The PDK used here is IHP SG13G2 with a modified .lib file: the timing, capacitance and power values were changed, while the .lef, .gds and wire RC files are unchanged. All results below are for the modified .lib, and differ from what the original PDK gives.

<file path="src/rtl/program_loader_if.sv">
// Byte-stream and computer memory-load link between a host and the program loader.
// master: host/computer side (drives bytes and the load acknowledge).
// slave:  loader side (drives byte_ready, loadMem and the assembled image).
interface program_loader_if #(
  parameter int MEM_BYTES = 15
);
  logic [7:0]                 byte_in;
  logic                       byte_valid;
  logic                       byte_ready;
  logic [MEM_BYTES-1:0][7:0]  initial_memory;
  logic                       loadMem;
  logic                       loadMemComplete;

  modport master (
    output byte_in, byte_valid, loadMemComplete,
    input  byte_ready, initial_memory, loadMem
  );

  modport slave (
    input  byte_in, byte_valid, loadMemComplete,
    output byte_ready, initial_memory, loadMem
  );
endinterface

</file>
<file path="src/rtl/program_loader.sv">
// Program loader: assembles a MEM_BYTES byte image from a valid/ready stream,
// requests a memory load from the computer, waits for the ack or a timeout,
// then holds the image stable and reports done / error.
// Ports: clock, reset (sync, active-high), start/abort controls, bus (slave
// modport: byte stream + image + loadMem handshake), byte_count and status flags.
module program_loader #(
  parameter int MEM_BYTES      = 15,
  parameter int TIMEOUT_CYCLES = 64
) (
  input  logic                 clock,
  input  logic                 reset,
  input  logic                 start,
  input  logic                 abort,
  program_loader_if.slave      bus,
  output logic [3:0]           byte_count,
  output logic                 busy,
  output logic                 load_done,
  output logic                 load_error
);

  localparam int TW = $clog2(TIMEOUT_CYCLES) + 1;
  localparam logic [3:0]    FULL      = 4'(MEM_BYTES);
  localparam logic [3:0]    LAST_BYTE = 4'(MEM_BYTES - 1);
  localparam logic [TW-1:0] LAST_WAIT = TW'(TIMEOUT_CYCLES - 1);

  typedef enum logic [2:0] {IDLE, FILL, LOAD, DONE, ERROR} state_t;

  state_t        state;
  state_t        state_nx;
  logic [TW-1:0] timer;
  logic          xfer;

  // byte_ready is a register, so the handshake never depends on byte_valid combinationally.
  assign xfer = bus.byte_valid & bus.byte_ready;

  always_comb begin
    state_nx = state;
    case (state)
      FILL: begin
        if (abort)
          state_nx = IDLE;
        else if (xfer && byte_count == LAST_BYTE)
          state_nx = LOAD;
      end
      LOAD: begin
        // Ack is tested before the timeout so an ack on the last cycle still wins.
        if (abort)
          state_nx = IDLE;
        else if (bus.loadMemComplete)
          state_nx = DONE;
        else if (timer == LAST_WAIT)
          state_nx = ERROR;
      end
      default: begin
        if (start)
          state_nx = FILL;
      end
    endcase
  end

  always_ff @(posedge clock) begin
    if (reset) begin
      state              <= IDLE;
      bus.initial_memory <= '0;
      byte_count         <= '0;
      timer              <= '0;
      bus.loadMem        <= 1'b0;
      bus.byte_ready     <= 1'b0;
      busy               <= 1'b0;
      load_done          <= 1'b0;
      load_error         <= 1'b0;
    end else begin
      state <= state_nx;

      // Status outputs are registered from the next state so they line up with it.
      bus.byte_ready <= (state_nx == FILL);
      bus.loadMem    <= (state_nx == LOAD);
      busy           <= (state_nx == FILL) || (state_nx == LOAD);
      load_done      <= (state_nx == DONE);
      load_error     <= (state_nx == ERROR);

      case (state)
        FILL: begin
          // A byte offered alongside abort still completes its handshake.
          if (xfer && byte_count < FULL) begin
            bus.initial_memory[byte_count] <= bus.byte_in;
            byte_count                     <= byte_count + 4'd1;
          end
        end
        LOAD: begin
          timer <= timer + TW'(1);
        end
        default: begin
          // IDLE/DONE/ERROR: image and count are only touched by a fresh start.
          if (start) begin
            bus.initial_memory <= '0;
            byte_count         <= '0;
            timer              <= '0;
          end
        end
      endcase
    end
  end

endmodule
</file>
<file path="src/flat_wrapper.sv">
// flat-port wrapper written by rule: the top's interface ports become plain ports
module program_loader_flat 
#(
  parameter int MEM_BYTES      = 15,
  parameter int TIMEOUT_CYCLES = 64
)
  (clock, reset, start, abort, byte_count, busy, load_done, load_error, bus_byte_in, bus_byte_valid, bus_loadMemComplete, bus_byte_ready, bus_initial_memory, bus_loadMem);
  program_loader_if #(.MEM_BYTES(MEM_BYTES)) bus_i ();
  input  logic clock;
  input  logic reset;
  input  logic start;
  input  logic abort;
  output logic [3:0] byte_count;
  output logic busy;
  output logic load_done;
  output logic load_error;
  input wire logic [$bits(bus_i.byte_in)-1:0] bus_byte_in;
  input wire logic [$bits(bus_i.byte_valid)-1:0] bus_byte_valid;
  input wire logic [$bits(bus_i.loadMemComplete)-1:0] bus_loadMemComplete;
  output wire logic [$bits(bus_i.byte_ready)-1:0] bus_byte_ready;
  output wire logic [$bits(bus_i.initial_memory)-1:0] bus_initial_memory;
  output wire logic [$bits(bus_i.loadMem)-1:0] bus_loadMem;
  assign bus_i.byte_in = bus_byte_in;
  assign bus_i.byte_valid = bus_byte_valid;
  assign bus_i.loadMemComplete = bus_loadMemComplete;
  assign bus_byte_ready = bus_i.byte_ready;
  assign bus_initial_memory = bus_i.initial_memory;
  assign bus_loadMem = bus_i.loadMem;
  program_loader #(.MEM_BYTES(MEM_BYTES), .TIMEOUT_CYCLES(TIMEOUT_CYCLES)) u_core (.clock(clock), .reset(reset), .start(start), .abort(abort), .bus(bus_i), .byte_count(byte_count), .busy(busy), .load_done(load_done), .load_error(load_error));
endmodule
</file>
<file path="config.mk">
export PLATFORM = ihp-sg13g2
export DESIGN_NAME = program_loader_flat
export DESIGN_NICKNAME = d
export VERILOG_FILES = /design/src/rtl/program_loader_if.sv /design/src/rtl/program_loader.sv /design/src/flat_wrapper.sv
export SDC_FILE = /design/constraint.sdc
export NUM_CORES = 1
export LEC_CHECK = 0
export ABC_AREA = 0
export BUFFER_PORTS_ARGS = -buffer_cell sg13g2_buf_1
export CAP_MARGIN = 30
export CORE_MARGIN = 18
export CORE_UTILIZATION = 60
export DETAILED_ROUTE_END_ITERATION = 7
export HOLD_SLACK_MARGIN = 0.1
export LIB_FILES = /design/modified/sg13g2_stdcell_typ_1p20V_25C.lib
export PLACE_DENSITY = 0.87
export REMOVE_ABC_BUFFERS = 1
export SLEW_MARGIN = 20
export SYNTH_ARGS = -nofsm -noshare
export SYNTH_HDL_FRONTEND = slang
export SYNTH_SLANG_ARGS = --single-unit
export TNS_END_PERCENT = 1
</file>
<file path="constraint.sdc">
create_clock -name clock -period 3.95 [get_ports clock]
set_clock_uncertainty 0.05 [all_clocks]
set_input_delay 0.395 -clock clock [delete_from_list [all_inputs] [get_ports clock]]
set_output_delay 0.395 -clock clock [all_outputs]
set_load 0.1 [all_outputs]
</file>
<file path="ihp-sg13g2_excerpts/config.mk">
# Some lines of ihp-sg13g2/config.mk
# The design's config.mk overrides what is set with ?=.
export DONT_USE_CELLS += \
sg13g2_lgcp_1 \
sg13g2_sighold \
sg13g2_slgcp_1 \
sg13g2_dfrbp_2
export IO_PLACER_V ?= Metal2
export IO_PLACER_H ?= Metal3
export CORE_MARGIN ?= 17.5
export PLACE_DENSITY ?= 0.65
export MIN_ROUTING_LAYER    ?= Metal2
export MAX_ROUTING_LAYER    ?= Metal5
</file>
<file path="ihp-sg13g2_excerpts/tech.lef">
# Some lines of ihp-sg13g2/lef/sg13g2_tech.lef
LAYER Metal1
  TYPE ROUTING ;
  DIRECTION HORIZONTAL ;
  PITCH 0.42 ;
  WIDTH 0.16 ;
END Metal1
LAYER Metal2
  TYPE ROUTING ;
  DIRECTION VERTICAL ;
  PITCH 0.48 ;
  WIDTH 0.20 ;
END Metal2
LAYER Metal3
  TYPE ROUTING ;
  DIRECTION HORIZONTAL ;
  PITCH 0.42 ;
  WIDTH 0.20 ;
END Metal3
LAYER Metal4
  TYPE ROUTING ;
  DIRECTION VERTICAL ;
  PITCH 0.48 ;
  WIDTH 0.20 ;
END Metal4
LAYER Metal5
  TYPE ROUTING ;
  DIRECTION HORIZONTAL ;
  PITCH 0.42 ;
  WIDTH 0.20 ;
END Metal5
# Some lines of ihp-sg13g2/lef/sg13g2_stdcell.lef
SITE CoreSite
  CLASS CORE ;
  SIZE 0.48 BY 3.78 ;
END CoreSite
</file>
<file path="ihp-sg13g2_excerpts/setRC.tcl">
# Some lines of ihp-sg13g2/setRC.tcl
# Resistance in kohm and capacitance in pF, per um of wire. Final timing uses extracted values instead.
set_layer_rc -layer Metal2 -resistance 2.53519E-03 -capacitance 1.69121E-04
set_layer_rc -layer Metal3 -resistance 1.54329E-03 -capacitance 1.82832E-04
set_layer_rc -layer Metal4 -resistance 6.31424E-04 -capacitance 1.66454E-04
set_layer_rc -layer Metal5 -resistance 6.84051E-04 -capacitance 8.57431E-05
set_wire_rc -signal -resistance 2.07259E-03 -capacitance 1.73072E-04
set_wire_rc -clock -resistance 2.48603E-03 -capacitance 1.44812E-04
</file>
<file path="ihp-sg13g2_excerpts/modified/cells.lib">
/* modified .lib (not the original values) */
/* Excerpt of the modified library that the flow read. It holds, for a selection of cell families,
   the type with the most total area after synthesis of the first run. Some cells of the worst setup
   path after layout of the first run are included. Some of that path's arcs have their delay table,
   with only the index points near the path's slews and loads. Where several tables fit an arc's
   edges, the slowest sets its delay; tables that set no delay on this path are left out. The other
   tables are samples, cut to their first index points. Other cells, attributes and tables are
   omitted. */
/* /design/modified/sg13g2_stdcell_typ_1p20V_25C.lib (modified) */
library (sg13g2_stdcell_typ_1p20V_25C) {
  delay_model : table_lookup;
  capacitive_load_unit (1,pf);
  leakage_power_unit : "1pW";
  time_unit : "1ns";
  voltage_unit : "1V";
  input_threshold_pct_fall : 50;
  input_threshold_pct_rise : 50;
  nom_voltage : 1.2;
  output_threshold_pct_fall : 50;
  output_threshold_pct_rise : 50;
  slew_lower_threshold_pct_fall : 20;
  slew_lower_threshold_pct_rise : 20;
  slew_upper_threshold_pct_fall : 80;
  slew_upper_threshold_pct_rise : 80;
  power_lut_template (POWER_7x7ds1) {
    variable_1 : input_transition_time;
    variable_2 : total_output_net_capacitance;
  }
  lu_table_template (TIMING_DELAY_7x7ds1) {
    variable_1 : input_net_transition;
    variable_2 : total_output_net_capacitance;
  }
  power_lut_template (passive_POWER_7x1ds1) {
    variable_1 : input_transition_time;
  }
  cell (sg13g2_a21oi_2) {
    area : 14.5152;
    cell_leakage_power : 604.417;
    pin (Y) {
      direction : "output";
      function : "!((A1*A2)+B1)";
      internal_power () {
        related_pin : "B1";
        rise_power (POWER_7x7ds1) {
          index_1 ("0.0186, 0.0966");
          index_2 ("0.001, 0.0468, 0.078");
          values ( \
            "0.00448765, 0.00552006, 0.00543591", \
            "0.00447378, 0.0050735, 0.00502003" \
          );
        }
      }
    }
    pin (A1) {
      direction : "input";
      capacitance : 0.00558052;
    }
    pin (A2) {
      direction : "input";
      capacitance : 0.00583707;
    }
    pin (B1) {
      direction : "input";
      capacitance : 0.00541451;
    }
  }
  cell (sg13g2_a22oi_1) {
    area : 10.8486;
    pin (Y) {
      direction : "output";
      function : "!((A1*A2)+(B1*B2))";
      timing () {
        related_pin : "A2";
        timing_sense : negative_unate;
        timing_type : combinational;
        when : "(A1 * B1)";
        cell_rise (TIMING_DELAY_7x7ds1) {
          index_1 ("0.0966, 0.174");
          index_2 ("0.0234, 0.039, 0.0648");
          values ( \
            "0.338927, 0.473964, 0.69672", \
            "0.381462, 0.517502, 0.740598" \
          );
        }
      }
    }
    pin (A1) {
      direction : "input";
      capacitance : 0.00297947;
    }
    pin (A2) {
      direction : "input";
      capacitance : 0.00297186;
    }
    pin (B1) {
      direction : "input";
      capacitance : 0.00291636;
    }
    pin (B2) {
      direction : "input";
      capacitance : 0.00289477;
    }
  }
  cell (sg13g2_and2_1) {
    area : 9.072;
    cell_leakage_power : 231.185;
    pin (X) {
      direction : "output";
      function : "(A*B)";
      timing () {
        related_pin : "A";
        timing_sense : positive_unate;
        timing_type : combinational;
        cell_rise (TIMING_DELAY_7x7ds1) {
          index_1 ("0.0186, 0.0966, 0.174");
          index_2 ("0.001, 0.0234");
          values ( \
            "0.0875127, 0.178308", \
            "0.130003, 0.222083", \
            "0.157887, 0.251057" \
          );
        }
      }
    }
    pin (A) {
      direction : "input";
      capacitance : 0.00335618;
    }
    pin (B) {
      direction : "input";
      capacitance : 0.00334768;
    }
  }
  cell (sg13g2_buf_1) {
    area : 7.2576;
    pin (X) {
      direction : "output";
      function : "A";
      timing () {
        related_pin : "A";
        timing_sense : positive_unate;
        timing_type : combinational;
        cell_fall (TIMING_DELAY_7x7ds1) {
          index_1 ("0.6408, 1.263, 2.5074");
          index_2 ("0.0234, 0.039");
          values ( \
            "0.344044, 0.394792", \
            "0.424715, 0.477307", \
            "0.525506, 0.584189" \
          );
        }
      }
    }
    pin (A) {
      direction : "input";
      capacitance : 0.00251236;
    }
  }
  cell (sg13g2_buf_8) {
    area : 23.5872;
    cell_leakage_power : 1343.82;
    pin (X) {
      direction : "output";
      function : "A";
    }
    pin (A) {
      direction : "input";
      capacitance : 0.00950802;
    }
  }
  cell (sg13g2_dfrbpq_1) {
    area : 48.9888;
    cell_leakage_power : 1209.92;
    pin (Q) {
      direction : "output";
      function : "IQ";
      timing () {
        related_pin : "CLK";
        timing_sense : non_unate;
        timing_type : rising_edge;
        cell_fall (TIMING_DELAY_7x7ds1) {
          index_1 ("0.0186, 0.0966");
          index_2 ("0.039, 0.0648, 0.108");
          values ( \
            "0.309538, 0.382091, 0.503495", \
            "0.357636, 0.43015, 0.551363" \
          );
        }
      }
    }
    pin (CLK) {
      direction : "input";
      capacitance : 0.00249271;
      internal_power () {
        rise_power (passive_POWER_7x1ds1) {
          index_1 ("0.0186, 0.0966, 0.174");
          values ( \
            "0.0124829, 0.0120464, 0.0120762" \
          );
        }
      }
    }
    pin (D) {
      direction : "input";
      capacitance : 0.00127766;
    }
    pin (RESET_B) {
      direction : "input";
      capacitance : 0.00457799;
    }
    ff (IQ,IQN) {
      clear : "RESET_B'";
      clocked_on : "CLK";
      next_state : "D";
    }
  }
  cell (sg13g2_inv_1) {
    area : 5.4432;
    cell_leakage_power : 83.7943;
    pin (Y) {
      direction : "output";
      function : "!(A)";
      timing () {
        related_pin : "A";
        timing_sense : negative_unate;
        timing_type : combinational;
        cell_rise (TIMING_DELAY_7x7ds1) {
          index_1 ("0.0186, 0.0966");
          index_2 ("0.001, 0.0234, 0.039");
          values ( \
            "0.0222099, 0.0916887, 0.138388", \
            "0.0430201, 0.137569, 0.186129" \
          );
        }
      }
    }
    pin (A) {
      direction : "input";
      capacitance : 0.00349829;
    }
  }
  cell (sg13g2_mux2_1) {
    area : 18.144;
    cell_leakage_power : 674.969;
    pin (X) {
      direction : "output";
      function : "(!S*A0)+(S*A1)";
      timing () {
        related_pin : "A0";
        timing_sense : positive_unate;
        timing_type : combinational;
        cell_rise (TIMING_DELAY_7x7ds1) {
          index_1 ("0.0186, 0.0966, 0.174");
          index_2 ("0.001, 0.0234");
          values ( \
            "0.101091, 0.191455", \
            "0.146533, 0.237323", \
            "0.177456, 0.269389" \
          );
        }
      }
    }
    pin (A0) {
      direction : "input";
      capacitance : 0.00328105;
    }
    pin (A1) {
      direction : "input";
      capacitance : 0.00340384;
    }
    pin (S) {
      direction : "input";
      capacitance : 0.00595937;
    }
  }
  cell (sg13g2_nand2b_1) {
    area : 9.072;
    cell_leakage_power : 165.917;
    pin (Y) {
      direction : "output";
      function : "!(!A_N*B)";
      internal_power () {
        related_pin : "B";
        rise_power (POWER_7x7ds1) {
          index_1 ("0.0186, 0.0966, 0.174");
          index_2 ("0.001, 0.0234");
          values ( \
            "0.001813, 0.00194888", \
            "0.00168462, 0.00183182", \
            "0.00180033, 0.00177828" \
          );
        }
      }
    }
    pin (A_N) {
      direction : "input";
      capacitance : 0.00286999;
    }
    pin (B) {
      direction : "input";
      capacitance : 0.00387247;
    }
  }
  cell (sg13g2_nand4_1) {
    area : 10.8864;
    pin (Y) {
      direction : "output";
      function : "!(A*B*C*D)";
      timing () {
        related_pin : "C";
        timing_sense : negative_unate;
        timing_type : combinational;
        cell_rise (TIMING_DELAY_7x7ds1) {
          index_1 ("0.0966, 0.174, 0.3294");
          index_2 ("0.001, 0.0234");
          values ( \
            "0.102857, 0.225131", \
            "0.131668, 0.282017", \
            "0.170143, 0.372297" \
          );
        }
      }
    }
    pin (A) {
      direction : "input";
      capacitance : 0.00367492;
    }
    pin (B) {
      direction : "input";
      capacitance : 0.00385324;
    }
    pin (C) {
      direction : "input";
      capacitance : 0.00387721;
    }
    pin (D) {
      direction : "input";
      capacitance : 0.00383916;
    }
  }
  cell (sg13g2_nor2_1) {
    area : 7.2576;
    cell_leakage_power : 151.75;
    pin (Y) {
      direction : "output";
      function : "!(A+B)";
      timing () {
        related_pin : "A";
        timing_sense : negative_unate;
        timing_type : combinational;
        cell_rise (TIMING_DELAY_7x7ds1) {
          index_1 ("0.0186, 0.0966, 0.174");
          index_2 ("0.001, 0.0234, 0.039");
          values ( \
            "0.0406895, 0.167729, 0.254815", \
            "0.0636423, 0.197919, 0.285297", \
            "0.076114, 0.22426, 0.312753" \
          );
        }
      }
    }
    pin (A) {
      direction : "input";
      capacitance : 0.00392248;
    }
    pin (B) {
      direction : "input";
      capacitance : 0.00376559;
    }
  }
  cell (sg13g2_o21ai_1) {
    area : 9.072;
    cell_leakage_power : 288.739;
    pin (Y) {
      direction : "output";
      function : "!((A1+A2)*B1)";
      timing () {
        related_pin : "A1";
        timing_sense : negative_unate;
        timing_type : combinational;
        cell_rise (TIMING_DELAY_7x7ds1) {
          index_1 ("0.0186, 0.0966");
          index_2 ("0.001, 0.0234, 0.039");
          values ( \
            "0.0668415, 0.223627, 0.330984", \
            "0.0953483, 0.256032, 0.363672" \
          );
        }
      }
    }
    pin (A1) {
      direction : "input";
      capacitance : 0.00357384;
    }
    pin (A2) {
      direction : "input";
      capacitance : 0.00354104;
    }
    pin (B1) {
      direction : "input";
      capacitance : 0.00340221;
    }
  }
  cell (sg13g2_or4_1) {
    area : 14.5152;
    cell_leakage_power : 204.78;
    pin (X) {
      direction : "output";
      function : "(A+B+C+D)";
      timing () {
        related_pin : "A";
        timing_sense : positive_unate;
        timing_type : combinational;
        cell_rise (TIMING_DELAY_7x7ds1) {
          index_1 ("0.0186, 0.0966, 0.174");
          index_2 ("0.001, 0.0234, 0.039");
          values ( \
            "0.083762, 0.170117, 0.224906", \
            "0.137181, 0.223346, 0.278154", \
            "0.174095, 0.261791, 0.3164" \
          );
        }
      }
    }
    pin (A) {
      direction : "input";
      capacitance : 0.00346772;
    }
    pin (B) {
      direction : "input";
      capacitance : 0.00334618;
    }
    pin (C) {
      direction : "input";
      capacitance : 0.00330228;
    }
    pin (D) {
      direction : "input";
      capacitance : 0.00319227;
    }
  }
  cell (sg13g2_tiehi) {
    area : 7.2576;
    cell_leakage_power : 142.843;
    pin (L_HI) {
      direction : "output";
      function : "1";
    }
  }
  cell (sg13g2_xor2_1) {
    area : 14.5152;
    cell_leakage_power : 341.911;
    pin (X) {
      direction : "output";
      function : "(A^B)";
      timing () {
        related_pin : "A";
        timing_sense : non_unate;
        timing_type : combinational;
        cell_rise (TIMING_DELAY_7x7ds1) {
          index_1 ("0.0186, 0.0966");
          index_2 ("0.001, 0.0234, 0.039");
          values ( \
            "0.0886766, 0.287907, 0.42436", \
            "0.131883, 0.337888, 0.474785" \
          );
        }
      }
    }
    pin (A) {
      direction : "input";
      capacitance : 0.00608999;
    }
    pin (B) {
      direction : "input";
      capacitance : 0.00544375;
    }
  }
}
</file>
Results with the modified .lib:
* Yosys cells after proc, flatten, opt, wreduce, memory -nomap -nowiden *
Index checks and enable logic that the tools add are counted.

word-level totals
  register bits = 139
  input port bits = 14
  output and inout bits = 129
  logic and storage cells = 66

operators by class
  $add $sub $neg = 2
  magnitude comparators = 3
  equal/unequal tests = 9
  muxes and demuxes = 18
  bitwise gates (word level) = 3
  reductions and logical operators = 8

operator list
  kind                                                               number
  two-way mux 120 bit                                                2
  one-hot mux 120 bit (2 select lines)                               1
  bitwise mux 120 bit                                                1
  demux 8 bit (select 4 bit)                                         1
  two-way mux 3 bit                                                  6
  one-hot mux 7 bit (2 select lines)                                 1
  equality test 3 x 2 -> 1 bit, second input constant                3
  two-way mux 4 bit                                                  2
  two-way mux 8 bit                                                  1
  one-hot mux 4 bit (2 select lines)                                 1
  adder 7 x 1 -> 7 bit, second input constant                        1
  equality test 7 x 6 -> 1 bit, second input constant                1
  two-way mux 7 bit                                                  1
  equality test 3 x 1 -> 1 bit, second input constant                2
  one-hot mux 3 bit (2 select lines)                                 1
  less-than comparator 4 x 5 -> 1 bit, second input constant         1
  adder 4 x 1 -> 4 bit, second input constant                        1
  equality test 4 bit, second input constant                         1
  greater-or-equal comparator 4 x 1 -> 1 bit, second input constant  1
  less-than comparator 4 bit, second input constant                  1
  nonzero test 2 bit                                                 2
  equality test 3 bit, second input constant                         1
  logical AND 1 bit                                                  3
  AND reduction 3 bit                                                1
  5 further kinds                                                    6

* Depth between registers and ports, before layout *
Gate-level depths: netlist of the first run.

  word-level depth = 7
  mapped depth = 9
  gate-level depth less buffers = 5

* Least setup slack after synthesis of the first run *
OpenSTA, ideal clock, no wires.

  path kind = register to register
  start = register u_core.byte_count[2]
  end = register, netlist name u_core.bus.initial_memory[10]
  setup time = 0.180 ns
  arrival = 2.263 ns
  required time = 3.720 ns
  slack = 1.457 ns
  stages on the path, launching flop included = 10
  buffers on the path = 4
  path through = dfrbpq_1 -> buf_16 -> nand4_1 -> nand4_1 -> buf_4 -> buf_16 -> a22oi_1 -> buf_4 -> nand2b_1 -> a21oi_2

between the ends
  word-level cells in the longest chain between the ends = 7

RTL lines
  what                                                                                                                     line                  RTL
  start: declaration                                                                                                       program_loader.sv:15  output logic [3:0] byte_count,
  start signal: assignment                                                                                                 program_loader.sv:87  byte_count <= byte_count + 4'd1;
  less-than comparator 4 x 5 -> 1 bit (implied by the code) or greater-or-equal comparator 4 x 1 -> 1 bit (tied branches)  program_loader.sv:86  bus.initial_memory[byte_count] <= bus.byte_in;
  logical AND 1 bit (implied by the code)                                                                                  program_loader.sv:86
  two-way mux 8 bit (implied by the code)                                                                                  program_loader.sv:86
  demux 8 bit (select 4 bit)                                                                                               program_loader.sv:86
  bitwise mux 120 bit                                                                                                      program_loader.sv:86
  two-way mux 120 bit                                                                                                      program_loader.sv:85  if (xfer && byte_count < FULL) begin
  one-hot mux 120 bit (2 select lines)                                                                                     program_loader.sv:82  case (state)

Parallel ways exist; a longest one is shown, timed or not. The select of a mux whose other input is x is not followed.
A chain may end at the register's enable or synchronous reset.

* Worst setup path in the final report of the first run *
  start = register u_core.byte_count[1]
  end = register, netlist name u_core.bus.initial_memory[16]

between the ends
  word-level cells in the longest chain between the ends = 7

RTL lines
  what                                                                                                                     line
  less-than comparator 4 x 5 -> 1 bit (implied by the code) or greater-or-equal comparator 4 x 1 -> 1 bit (tied branches)  program_loader.sv:86
  logical AND 1 bit (implied by the code)                                                                                  program_loader.sv:86
  two-way mux 8 bit (implied by the code)                                                                                  program_loader.sv:86
  demux 8 bit (select 4 bit)                                                                                               program_loader.sv:86
  bitwise mux 120 bit                                                                                                      program_loader.sv:86
  two-way mux 120 bit                                                                                                      program_loader.sv:85
  one-hot mux 120 bit (2 select lines)                                                                                     program_loader.sv:82

Parallel ways exist; a longest one is shown, timed or not. The select of a mux whose other input is x is not followed.

* The excerpt's cells in the synthesized netlist of the first run *
instances and area
  cell type         number  area (um^2)
  dfrbpq_1          139     6809.4
  nand2b_1          130     1179.4
  a21oi_2           72      1045.1
  buf_8             18      424.6
  a22oi_1           25      271.2
  nor2_1            32      232.2
  and2_1            12      108.9
  buf_1             12      87.1
  xor2_1            4       58.1
  nand4_1           5       54.4
  o21ai_1           5       45.4
  inv_1             4       21.8
  mux2_1            1       18.1
  or4_1             1       14.5
  tiehi             1       7.3
  other types (25)  248     2369.6
  all cells         709     12747.0

* Worst setup path after layout of the first run, arc by arc *
With extracted wires. A load is pins plus wire; the timer also models wire resistance, so a delay can differ from the table's value at that load.

start of the path
  path kind = register to register
  launch clock arrival = 0.5921 ns

arcs
  cell type  arc       transitions   wire delay to the input (ns)  input slew (ns)  load capacitance (pF)  cell delay (ns)  output arrival (ns)
  dfrbpq_1   CLK to Q  rise to fall  0.0000                        0.0352           0.0516                 0.3541           0.9462
  nand4_1    C to Y    fall to rise  0.0008                        0.2063           0.0145                 0.2366           1.1836
  nand4_1    D to Y    rise to fall  0.0003                        0.1756           0.0412                 0.7217           1.9055
  buf_1      A to X    fall to fall  0.0009                        0.7415           0.0338                 0.3908           2.2972
  a22oi_1    A2 to Y   fall to rise  0.0004                        0.1705           0.0494                 0.6042           2.9018
  nand2b_1   A_N to Y  rise to rise  0.0020                        0.6514           0.0122                 0.3416           3.2454
  a21oi_2    A2 to Y   rise to fall  0.0002                        0.1176           0.0036                 0.1197           3.3653

at the end point
  arrival = 3.3654 ns
  required time = 4.3082 ns
  slack = 0.9428 ns

Results with the modified .lib:
==> results of run 1 <==
[worst register-to-register path, stage delays in order (launching register included)]
cell and delay [ns]:
dfrbpq_1 0.35, nand4_1 0.24, nand4_1 0.72, buf_1 0.39, a22oi_1 0.60, nand2b_1 0.34
a21oi_2 0.12
[flip-flops by register name, summed over array words and instances, names as in the netlist]
register / cells
u_core.byte_count: 4
u_core.bus.initial_memory: 120
u_core.load_error: 1
u_core.state: 3
u_core.timer: 7
u_core.bus.loadMem: 1
u_core.bus.byte_ready: 1
u_core.busy: 1
u_core.load_done: 1
[cell families (layout without fill, tap and decap cells)]
family,after synthesis,count (layout)
xor gates and xnor gates,5,5
buffers and inverters,72,251
muxes,1,1
DFF,139,139
other,1,139
AOI/OAI and AO/OA,153,153
and+or+nand+nor,338,338
[final cells by class]
cell class,count,share of cell area [%]
Inverter,5,0.186
Clock buffer,60,10.2
Tie cell,139,6.47
Timing Repair Buffer,186,8.66
Multi-Input combinational cell,497,30.8
Sequential cell,139,43.7
[through the flow]
stage          std cells  area, µm²  hold slack, ns
2_1_floorplan        780      12600           0.356
3_3_place_gp         966      14000           0.358
3_5_place_dp         966      14000           0.365
4_1_cts             1026      15600           0.136
5_1_grt             1026      15600           0.138
6_report            1026      15600           0.171
[worst paths after layout]
path,startpoint,endpoint,slack (ns),cells after the start
max,u_core.byte_count[1],u_core.bus.initial_memory[16],0.94,6
min,reset,u_core.timer[0],0.17,2
max reg2reg,u_core.byte_count[1],u_core.bus.initial_memory[16],0.94,6
min reg2reg,u_core.bus.initial_memory[6],u_core.bus.initial_memory[6],0.38,2
[power by group through the flow]
stage / Clock, µW / Sequential, µW / Combinational (µW)
after floorplan: 0 / 2190 / 75.1
after global placement: 0 / 2180 / 124
after detailed placement: 0 / 2180 / 125
after CTS: 1260 / 2150 / 126
after global routing: 1330 / 2150 / 142
final: 1250 / 2150 / 131
[cell usage in the layout (no fill, tap or decap), drive strengths merged]
cell,synthesis,layout
buf,65,246
dfrbpq,139,139
tiehi,1,139
nand2b,130,130
nand2,127,127
a21oi,118,118
nor2,35,35
a22oi,25,25
and2,13,13
nor2b,9,9
nor3,8,8
nand4,5,5
o21ai,5,5
inv,5,5
xor2,4,4
a221oi,3,3
nor4,3,3
nand3b,2,2
a21o,2,2
and3,2,2
and4,1,1
nand3,1,1
or3,1,1
xnor2,1,1
mux2,1,1
or4,1,1
[routing by layer]
layer,GRT usage [%],wire (µm),vias to the layer above
Metal5,0,0,-
Metal2,30.0,15000,2617
Metal4,0.191,966,0
Metal3,16.4,11300,149
Metal1,-,-,2921
==> results by group, run 1 <==
Status
  – Status: finished, violations left
  – Failing checks: fanout limit

Finish
  – Util after Layout: 74.6%
  – Footprint of the multi-input gates: 4800 µm²
  – Antenna diodes: 0
  – Nets: 1031
  – FILL cells: 919
  – Share of cells above drive strength 1: 13.1%
  – Seq. cell area: 6810 µm²
  – P&R area growth vs syn: 22.2%

Synth
  – Post-synthesis compound-gate area fraction: 14.5%
  – Area contributors post-synth: dfrbpq_1 53%, nand2b_1 9.3%, a21oi_2 8.2%
  – Sequential area share after synthesis: 53.4%
  – Top-count cell post-synth: dfrbpq_1
  – XOR/XNOR share of the synthesized area: 0.569%
  – Mapped cell area: 12700 µm²
  – Top_reg_cell synth: dfrbpq_1
  – Netlist cell types: 40
  – Largest family of logic cells by synthesized area: simple AND/OR/NAND/NOR gates
  – Post-synthesis simple-gate area fraction: 22.4%
  – Synth Warn #: 1
  – #FFs+latches synth: 139
  – Syn Inst Count: 709
  – Mux cell area share after synthesis: 0.142%
  – Top-area cell type share of the netlist area: 53.4%
  – Commonest cells in the netlist: 139 x dfrbpq_1, 130 x nand2b_1, 125 x nand2_1
  – Synth Area per Inst: 18.0 µm²
  – Cell type with the largest total area after synthesis: dfrbpq_1

Floorplan
  – I/O pin total: 143
  – Die Footprint: 33000 µm²
  – Die Y: 182 µm
  – TAP cells: 0
  – Core area: 20900 µm²
  – Placement Rows: 38
  – Starting density of the core: 61.0%
  – Die X: 182 µm

Route
  – WL/cell: 26.6 µm
  – DR vias: 5687
  – Remaining DRCs: 0
  – Final WL: 27.3 mm
  – Initial DRC count: 349
  – Drt pass-1 iters: 5
  – Via density: 5.54
  – ANT nets after route: 0

Power
  – Leak: 0.987 µW
  – Cell-internal power: 2930 µW
  – Maximum vdd ir drop: 5.62 mV
  – Clock power frac: 35.4%
  – Sequential share of power: 60.9%
  – Final Power: 3530 µW
  – Sw frac: 17.0%
  – Power per Cell Area: 227 nW/µm²
  – Combinational share of power: 3.7%
  – Sw power: 601 µW

CTS
  – CTS tree: built
  – Root Buffer: buf_8
  – CTS clk-pin slew, worst paths: 0.04 ns
  – Skew-Pair Late Insertion Delay: 0.59 ns
  – H-tree levels: 5
  – Clock Tree Buf Depth: 3
  – Postcts setup bufs: 0
  – Post-CTS sizing: 0
  – CTS Sinks: 139
  – Hold_buf cts: 0
  – CTS buffer count: 49

Placed design
  – DP Wirelength: 20.3 mm
  – Placer Congestion: 0.522
  – Pre-CTS WS: 1.07 ns
  – I/O Buffers: 142

Worst setup path
  – Critical path class: reg -> reg
  – Worst setup SP type: flip-flop
  – CP Capture Type: flip-flop
  – CP cell instances: nand4_1 -> nand4_1 -> buf_1 -> a22oi_1 -> nand2b_1 -> a21oi_2
  – CP max-delay cell: nand4_1
  – Worst EP required: 4.31 ns
  – Most common cell on crit path: nand4_1
  – Worst Path Arrival: 3.37 ns
  – Worst path max stage delay: 0.72 ns
  – CP Max Fanout: 8
  – Crit path buf inv count: 1
  – Top Family by Delay on Critical Path: simple AND/OR/NAND/NOR gates

Timing
  – Max-fanout violation count: 1
  – Fmax achieved: 333 MHz
  – Setup-failing EPs final: 0
  – Slew Viols, Final: 0
  – RSZ-0062 raised after global routing: false
  – Fin crit share: 76.1%
  – Hold Vio Cnt, Final: 0
  – Setup TNS: 0 ns
  – Final Worst Setup Slack: 0.943 ns
  – Slew margin rel.: 70.4%
  – Worst Max-Slew Pin Slew: 0.742 ns
  – Min cycle time layout: 3.01 ns

GRT
  – First-pass GRT wire length: 41.8 mm
  – Gr usage total: 11.2%
  – Largest net degree at the start of global routing: 17
  – Initial antenna violation count: 0
  – Grt ovf: 0
  – Vias in the first global route: 5775

Flow run
  – Max Cap Violations: 0

Hold path
  – Worst Hold Class: in -> reg
Power figures use the tool's default switching activity.
==> run 2: changes to the inputs <==
Settings changed: CORE_UTILIZATION 60 to 51, PLACE_DENSITY 0.87 to 0.79.
Clock period 3.95 ns to 2.6 ns, I/O delays scaled along.
Results with the modified .lib:
==> results by group, run 2 (synthesis results as in run 1) <==
Finish
  – Regs by FF count: u_core.bus.initial_memory x120, u_core.timer x7, u_core.byte_count x4
  – Largest register by flop count: u_core.bus.initial_memory
  – Max FFs per register: 120 (unchanged)
  – Design Area, Final: 15700 µm² (+0.86%)
  – Most frequent cells in the layout: 201 x buf_1, 139 x dfrbpq_1, 139 x tiehi
  – Non-Filler Instances: 1041 (+1.5%)
  – P&R area growth vs syn: 23.3%
  – Nets: 1046 (+1.5%)
  – Most common cell after layout, fill and taps aside: buf_1
  – Antenna diodes: 0 (unchanged)
  – Share of cells above drive strength 1: 13.9% (+0.87 points)

CTS
  – Hold_buf cts: 0 (unchanged)
  – CTS buffer count: 49 (unchanged)
  – CTS tree: built
  – Clock Tree Buf Depth: 3 (unchanged)
  – Root Buffer: buf_8
  – Post-CTS sizing: 0 (unchanged)
  – H-tree levels: 5 (unchanged)
  – Skew-Pair Late Insertion Delay: 0.60 ns (about the same)
  – CTS clk-pin slew, worst paths: 0.04 ns (about the same)
  – Postcts setup bufs: 0 (unchanged)
  – CTS Sinks: 139 (unchanged)

Route
  – Metal4 wire length: 710 µm (-27%)
  – Final WL: 26.9 mm (-1.6%)
  – Metal3 Wirelength: 12.7 mm (+12%)
  – Remaining DRCs: 0 (unchanged)
  – ANT nets after route: 0 (unchanged)
  – Drt pass-1 iters: 4 (-1)
  – Via density: 5.33 (-3.9%)
  – DR vias: 5547 (-2.5%)
  – WL/cell: 25.8 µm (-3.0%)
  – Initial DRC count: 254 (-27%)
  – Metal2 WL: 13.5 mm (-10%)

Timing
  – Setup TNS: 0 ns (unchanged)
  – Max-fanout violation count: 1 (unchanged)
  – Setup-failing EPs final: 0 (unchanged)
  – Slew Viols, Final: 0 (unchanged)
  – Final Worst Setup Slack: 0.187 ns (-0.756 ns)
  – Hold Vio Cnt, Final: 0 (unchanged)
  – Worst Max-Slew Pin Slew: 0.656 ns (-0.0855 ns)
  – Fin crit share: 92.8% (+17 points)
  – Min cycle time layout: 2.41 ns (-0.594 ns)
  – RSZ-0062 raised after global routing: false
  – Fmax achieved: 414 MHz (+25%)
  – Slew margin rel.: 73.8% (+3.4 points)

Worst setup path
  – Reg2Reg Depth: 6 (unchanged)
  – CP Max Fanout: 8 (unchanged)
  – CP Capture Point: u_core.bus.initial_memory[35]
  – CP Capture Type: flip-flop
  – CP startpoint: u_core.state[0]
  – Worst setup SP type: flip-flop
  – Worst Path Arrival: 2.77 ns (-0.60 ns)
  – Critical path class: reg -> reg
  – Critical R2R Capture: u_core.bus.initial_memory[35]
  – Worst EP required: 2.96 ns (-1.35 ns)
  – Reg2reg start: u_core.state[0]
  – R2r setup slk: 0.19 ns (-0.76 ns)

Flow run
  – Max Cap Violations: 0 (unchanged)

GRT
  – Metal3 usage: 16.4% (-0.040 points)
  – Metal4 Usage GRT: 0.225% (+0.034 points)
  – Initial antenna violation count: 0 (unchanged)
  – First-pass GRT wire length: 41.0 mm (-1.8%)
  – Vias in the first global route: 5915 (+2.4%)
  – Grt ovf: 0 (unchanged)
  – Largest net degree at the start of global routing: 17 (unchanged)
  – Gr usage total: 9.64% (-1.6 points)
  – Metal2 usage: 22.6% (-7.4 points)
  – Gr busiest metal: Metal2

Placed design
  – Placer Congestion: 0.547 (+4.7%)
  – Pre-CTS WS: 0.217 ns (-0.848 ns)
  – Placed cell area: 14100 µm² (+0.95%)
  – I/O Buffers: 142 (unchanged)
  – DP Wirelength: 20.3 mm (+0.11%)
  – Placed Cells: 981 (+1.6%)

Power
  – Leak: 1.47 µW (+49%)
  – Combinational share of power: 3.7% (about the same)
  – Clock power frac: 35.3% (about the same)
  – Power per Cell Area: 341 nW/µm² (+50%)
  – Maximum vdd ir drop: 5.06 mV (-9.9%)
  – Cell-internal power: 4450 µW (+52%)
  – Sequential share of power: 61.0% (about the same)
  – Sw power: 908 µW (+51%)
  – Sw frac: 16.9% (-0.091 points)

Floorplan
  – I/O pin total: 143 (unchanged)
  – Starting density of the core: 52.2% (-8.8 points)
  – Die X: 194 µm (+6.8%)
  – Core area: 24400 µm² (+17%)
  – Die Footprint: 37700 µm² (+14%)
  – Die Y: 194 µm (+6.8%)
  – Placement Rows: 41 (+7.9%)
  – TAP cells: 0 (unchanged)

Status
  – Failing checks: fanout limit
  – Status: finished, violations left

Hold path
  – Worst Hold Class: in -> reg
-- run 2: changes by cell type in the layout (fill, tap and decap cells not counted) --
cell,change
buf_1,+4
buf_4,+1
buf_2,+10
-- run 2: final cells by class --
| cell class | count | area [µm²] |
|---|---|---|
| fill | 1262 | 8690 |
| sequential | 139 | 6810 |
| multi-input combinational | 497 | 4800 |
| clock buffer | 60 | 1580 |
| timing repair buffer | 201 | 1480 |
| tie | 139 | 1010 |
| inverter | 5 | 29.0 |
-- run 2: power by group through the flow --
stage | registers [µW] | clock network, µW | logic (µW)
floorplan | 3320 | 0 | 114
global placement | 3310 | 0 | 191
detailed placement | 3310 | 0 | 191
CTS | 3270 | 1920 | 192
global route | 3270 | 2020 | 215
finish | 3270 | 1890 | 197
-- run 2: metrics by stage --
stage / util [%] / hold WS [ns] / total power (µW)
finish: 64.4 / 0.117 / 5360
CTS: 64.4 / 0.109 / 5380
global placement: 57.9 / 0.346 / 3500
global route: 64.4 / 0.172 / 5500
detailed placement: 57.9 / 0.362 / 3500
floorplan: - / 0.274 / 3440
-- run 2: how the worst min path moves through the flow --
| stage | to | cells past startpoint | startpoint |
|---|---|---|---|
| floorplan | u_core.bus.initial_memory[0] | 1 | reset |
| global placement | u_core.bus.initial_memory[6] | 2 | u_core.bus.initial_memory[6] |
| detailed placement | u_core.bus.initial_memory[6] | 2 | u_core.bus.initial_memory[6] |
| CTS | u_core.state[2] | 4 | bus_loadMemComplete |
| global route | u_core.state[2] | 4 | bus_loadMemComplete |
| finish | u_core.state[2] | 4 | bus_loadMemComplete |
-- run 2: per-layer routing --
| metal | vias to the layer above | part of all wire [%] |
|---|---|---|
| Metal1 | 2955 | - |
| Metal2 | 2483 | 50 |
| Metal5 | - | 0.0037 |
| Metal4 | 2 | 2.6 |
| Metal3 | 107 | 47 |
-- run 2: worst max-delay path, cell delays in order (launching register included) --
cell      delay [ns]
dfrbpq_1        0.34
nand2b_1        0.24
nor2_1          0.29
buf_1           0.36
a22oi_1         0.48
nand2b_1        0.32
a21oi_2         0.15
==> run 3: changes to the inputs <==
Settings changed: ABC_AREA 0 to 1, PLACE_DENSITY 0.79 to 0.78.
Results with the modified .lib:
==> results by group, run 3 <==
Status
  – Status: finished, violations left
  – Failing checks: fanout limit

GRT
  – Grt ovf: 0 (unchanged)
  – Largest net degree at the start of global routing: 17 (unchanged)
  – First-pass GRT wire length: 43.2 mm (+5.3%)
  – Initial antenna violation count: 0 (unchanged)
  – Vias in the first global route: 6443 (+8.9%)
  – Gr usage total: 9.77% (+0.14 points)

Hold path
  – Worst Hold Class: in -> reg

Synth
  – Mux cell area share after synthesis: 0% (-0.14 points)
  – Commonest cells in the netlist: 280 x nor2_1, 139 x dfrbpq_1, 126 x nor2b_1
  – Largest family of logic cells by synthesized area: simple AND/OR/NAND/NOR gates
  – Syn Inst Count: 822 (+16%)
  – #FFs+latches synth: 139 (unchanged)
  – XOR/XNOR share of the synthesized area: 0% (-0.57 points)
  – Area contributors post-synth: dfrbpq_1 52%, nor2_1 16%, nor2b_1 8.7%
  – Netlist cell types: 23 (-43%)
  – Sequential area share after synthesis: 51.9% (-1.5 points)
  – Post-synthesis compound-gate area fraction: 2.37% (-12 points)
  – Cell type with the largest total area after synthesis: dfrbpq_1
  – Top-area cell type share of the netlist area: 51.9% (-1.5 points)
  – Top_reg_cell synth: dfrbpq_1
  – Mapped cell area: 13100 µm² (+2.8%)
  – Top-count cell post-synth: nor2_1
  – Synth Warn #: 1 (unchanged)
  – Post-synthesis simple-gate area fraction: 38.1% (+16 points)
  – Synth Area per Inst: 15.9 µm² (-11%)

Route
  – WL/cell: 22.7 µm (-12%)
  – Initial DRC count: 298 (+17%)
  – Drt pass-1 iters: 4 (unchanged)
  – ANT nets after route: 0 (unchanged)
  – Via density: 5.06 (-5.0%)
  – Remaining DRCs: 0 (unchanged)
  – Final WL: 27.7 mm (+3.0%)
  – DR vias: 6159 (+11%)

CTS
  – CTS buffer count: 49 (unchanged)
  – Hold_buf cts: 7 (+7)
  – CTS tree: built
  – Clock Tree Buf Depth: 3 (unchanged)
  – H-tree levels: 5 (unchanged)
  – Postcts setup bufs: 0 (unchanged)
  – CTS clk-pin slew, worst paths: 0.04 ns (about the same)
  – Root Buffer: buf_8
  – CTS Sinks: 139 (unchanged)
  – Post-CTS sizing: 0 (unchanged)
  – Skew-Pair Late Insertion Delay: 0.60 ns (about the same)

Timing
  – Final Worst Setup Slack: 0.412 ns (+0.226 ns)
  – Slew margin rel.: 73.4% (-0.45 points)
  – Worst Max-Slew Pin Slew: 0.667 ns (+0.0112 ns)
  – Fin crit share: 84.2% (-8.7 points)
  – Hold Slack: 0.245 ns (+0.127 ns)
  – Setup-failing EPs final: 0 (unchanged)
  – Fmax achieved: 457 MHz (+10%)
  – Hold Vio Cnt, Final: 0 (unchanged)
  – Min cycle time layout: 2.19 ns (-0.226 ns)
  – Slew Viols, Final: 0 (unchanged)
  – Max-fanout violation count: 1 (unchanged)
  – RSZ-0062 raised after global routing: false

Finish
  – Most frequent cells in the layout: 280 x nor2_1, 238 x buf_1, 139 x dfrbpq_1, 139 x tiehi, 126 x nor2b_1
  – Regs by FF count: u_core.bus.initial_memory x120, u_core.timer x7, u_core.byte_count x4
  – Antenna diodes: 0 (unchanged)
  – Non-Filler Instances: 1217 (+17%)
  – Nets: 1222 (+17%)
  – FILL cells: 1308 (+3.6%)
  – Design Area, Final: 16700 µm² (+6.3%)
  – Max FFs per register: 120 (unchanged)
  – Share of cells above drive strength 1: 10.1% (-3.8 points)
  – Largest register by flop count: u_core.bus.initial_memory
  – Most common cell after layout, fill and taps aside: nor2_1
  – P&R area growth vs syn: 27.4%

Flow run
  – Max Cap Violations: 0 (unchanged)

Power
  – Sequential share of power: 60.0% (-1.0 points)
  – Sw frac: 18.9% (+2.0 points)
  – Combinational share of power: 5.4% (+1.7 points)
  – Final Power: 5470 µW (+2.0%)
  – Clock power frac: 34.6% (-0.7 points)
  – Cell-internal power: 4430 µW (-0.48%)
  – Maximum vdd ir drop: 4.23 mV (-16%)
  – Power per Cell Area: 327 nW/µm² (-4.1%)
  – Leak: 1.46 µW (-1.2%)
  – Sw power: 1040 µW (+14%)

Placed design
  – Pre-CTS WS: 0.408 ns (+0.191 ns)
  – Placed Cells: 1150 (+17%)
  – I/O Buffers: 142 (unchanged)
  – Placed cell area: 15000 µm² (+6.2%)
  – Placer Congestion: 0.513 (-6.2%)
  – DP Wirelength: 21.4 mm (+5.6%)

Floorplan
  – Die X: 196 µm (+1.1%)
  – Die Y: 196 µm (+1.1%)
  – I/O pin total: 143 (unchanged)
  – Core area: 25400 µm² (+4.0%)
  – Starting density of the core: 51.7% (-0.59 points)
  – TAP cells: 0 (unchanged)
  – Die Footprint: 38500 µm² (+2.3%)
  – Placement Rows: 42 (+2.4%)

Worst setup path
  – Worst Path Arrival: 2.59 ns (-0.18 ns)
  – CP Capture Type: flip-flop
  – Worst EP required: 3.00 ns (+0.04 ns)
  – CP Max Fanout: 8 (unchanged)
  – R2r setup slk: 0.41 ns (+0.23 ns)
  – Critical path class: reg -> reg
  – Worst setup SP type: flip-flop
run 3: cell count changes after synthesis, sizes merged, moves of 22 or more:
cell	change
inv	+23
nor2	+253
nand2b	-129
nor3	+132
nand2	-97
a21oi	-101
buf	-22
a22oi	-24
nor2b	+118
run 3: kinds of logic after synthesis:
kind of cell / after synthesis
buf+inv: 71
flops: 139
simple gates: 586
other cells: 1
compound gates: 25
run 3: through the flow:
step | utilization, % | TNS (ns)
6_report | 65.8 | 0
2_1_floorplan | - | -180.26
3_5_place_dp | 59.1 | 0
4_1_cts | 65.8 | 0
5_1_grt | 65.8 | 0
3_3_place_gp | 59.1 | 0
run 3: area by class of cell:
type                            count  area (µm²)  area share, %
Sequential cell                   139        6810           40.8
Clock buffer                       60        1580           9.48
Multi-Input combinational cell    611        5300           31.7
Tie cell                          139        1010           6.04
Timing Repair Buffer              240        1840           11.0
Inverter                           28         160          0.956
run 3: per-layer routing:
metal / global-route usage [%] / up-vias / routed length, µm
Metal1: - / 3376 / -
Metal4: 0.231 / 2 / 542
Metal5: 0 / - / 2
Metal2: 24.5 / 2693 / 14800
Metal3: 15.5 / 88 / 12400
run 3: worst paths after layout:
kind | endpoint | from | cells after the start
max | u_core.bus.initial_memory[6] | u_core.byte_count[0] | 10
min | u_core.byte_count[3] | bus_byte_valid | 6
max reg2reg | u_core.bus.initial_memory[6] | u_core.byte_count[0] | 10
min reg2reg | u_core.timer[4] | u_core.timer[4] | 2
run 3: critical path, stage by stage, from the launching register on:
cell and delay [ns]:
dfrbpq_1 0.38, nand2_2 0.24, nor2_1 0.13, nor2_2 0.07
nor2_2 0.16, buf_1 0.28, buf_1 0.24, buf_1 0.27
nor3_1 0.08, nor2_1 0.09, nor2_1 0.04
run 3: power groups by stage:
stage	combinational (µW)	clock, µW	sequential [µW]
final	295	1890	3280
after global routing	326	2020	3280
after CTS	292	1920	3280
after detailed placement	286	0	3320
after global placement	286	0	3320
after floorplan	152	0	3350
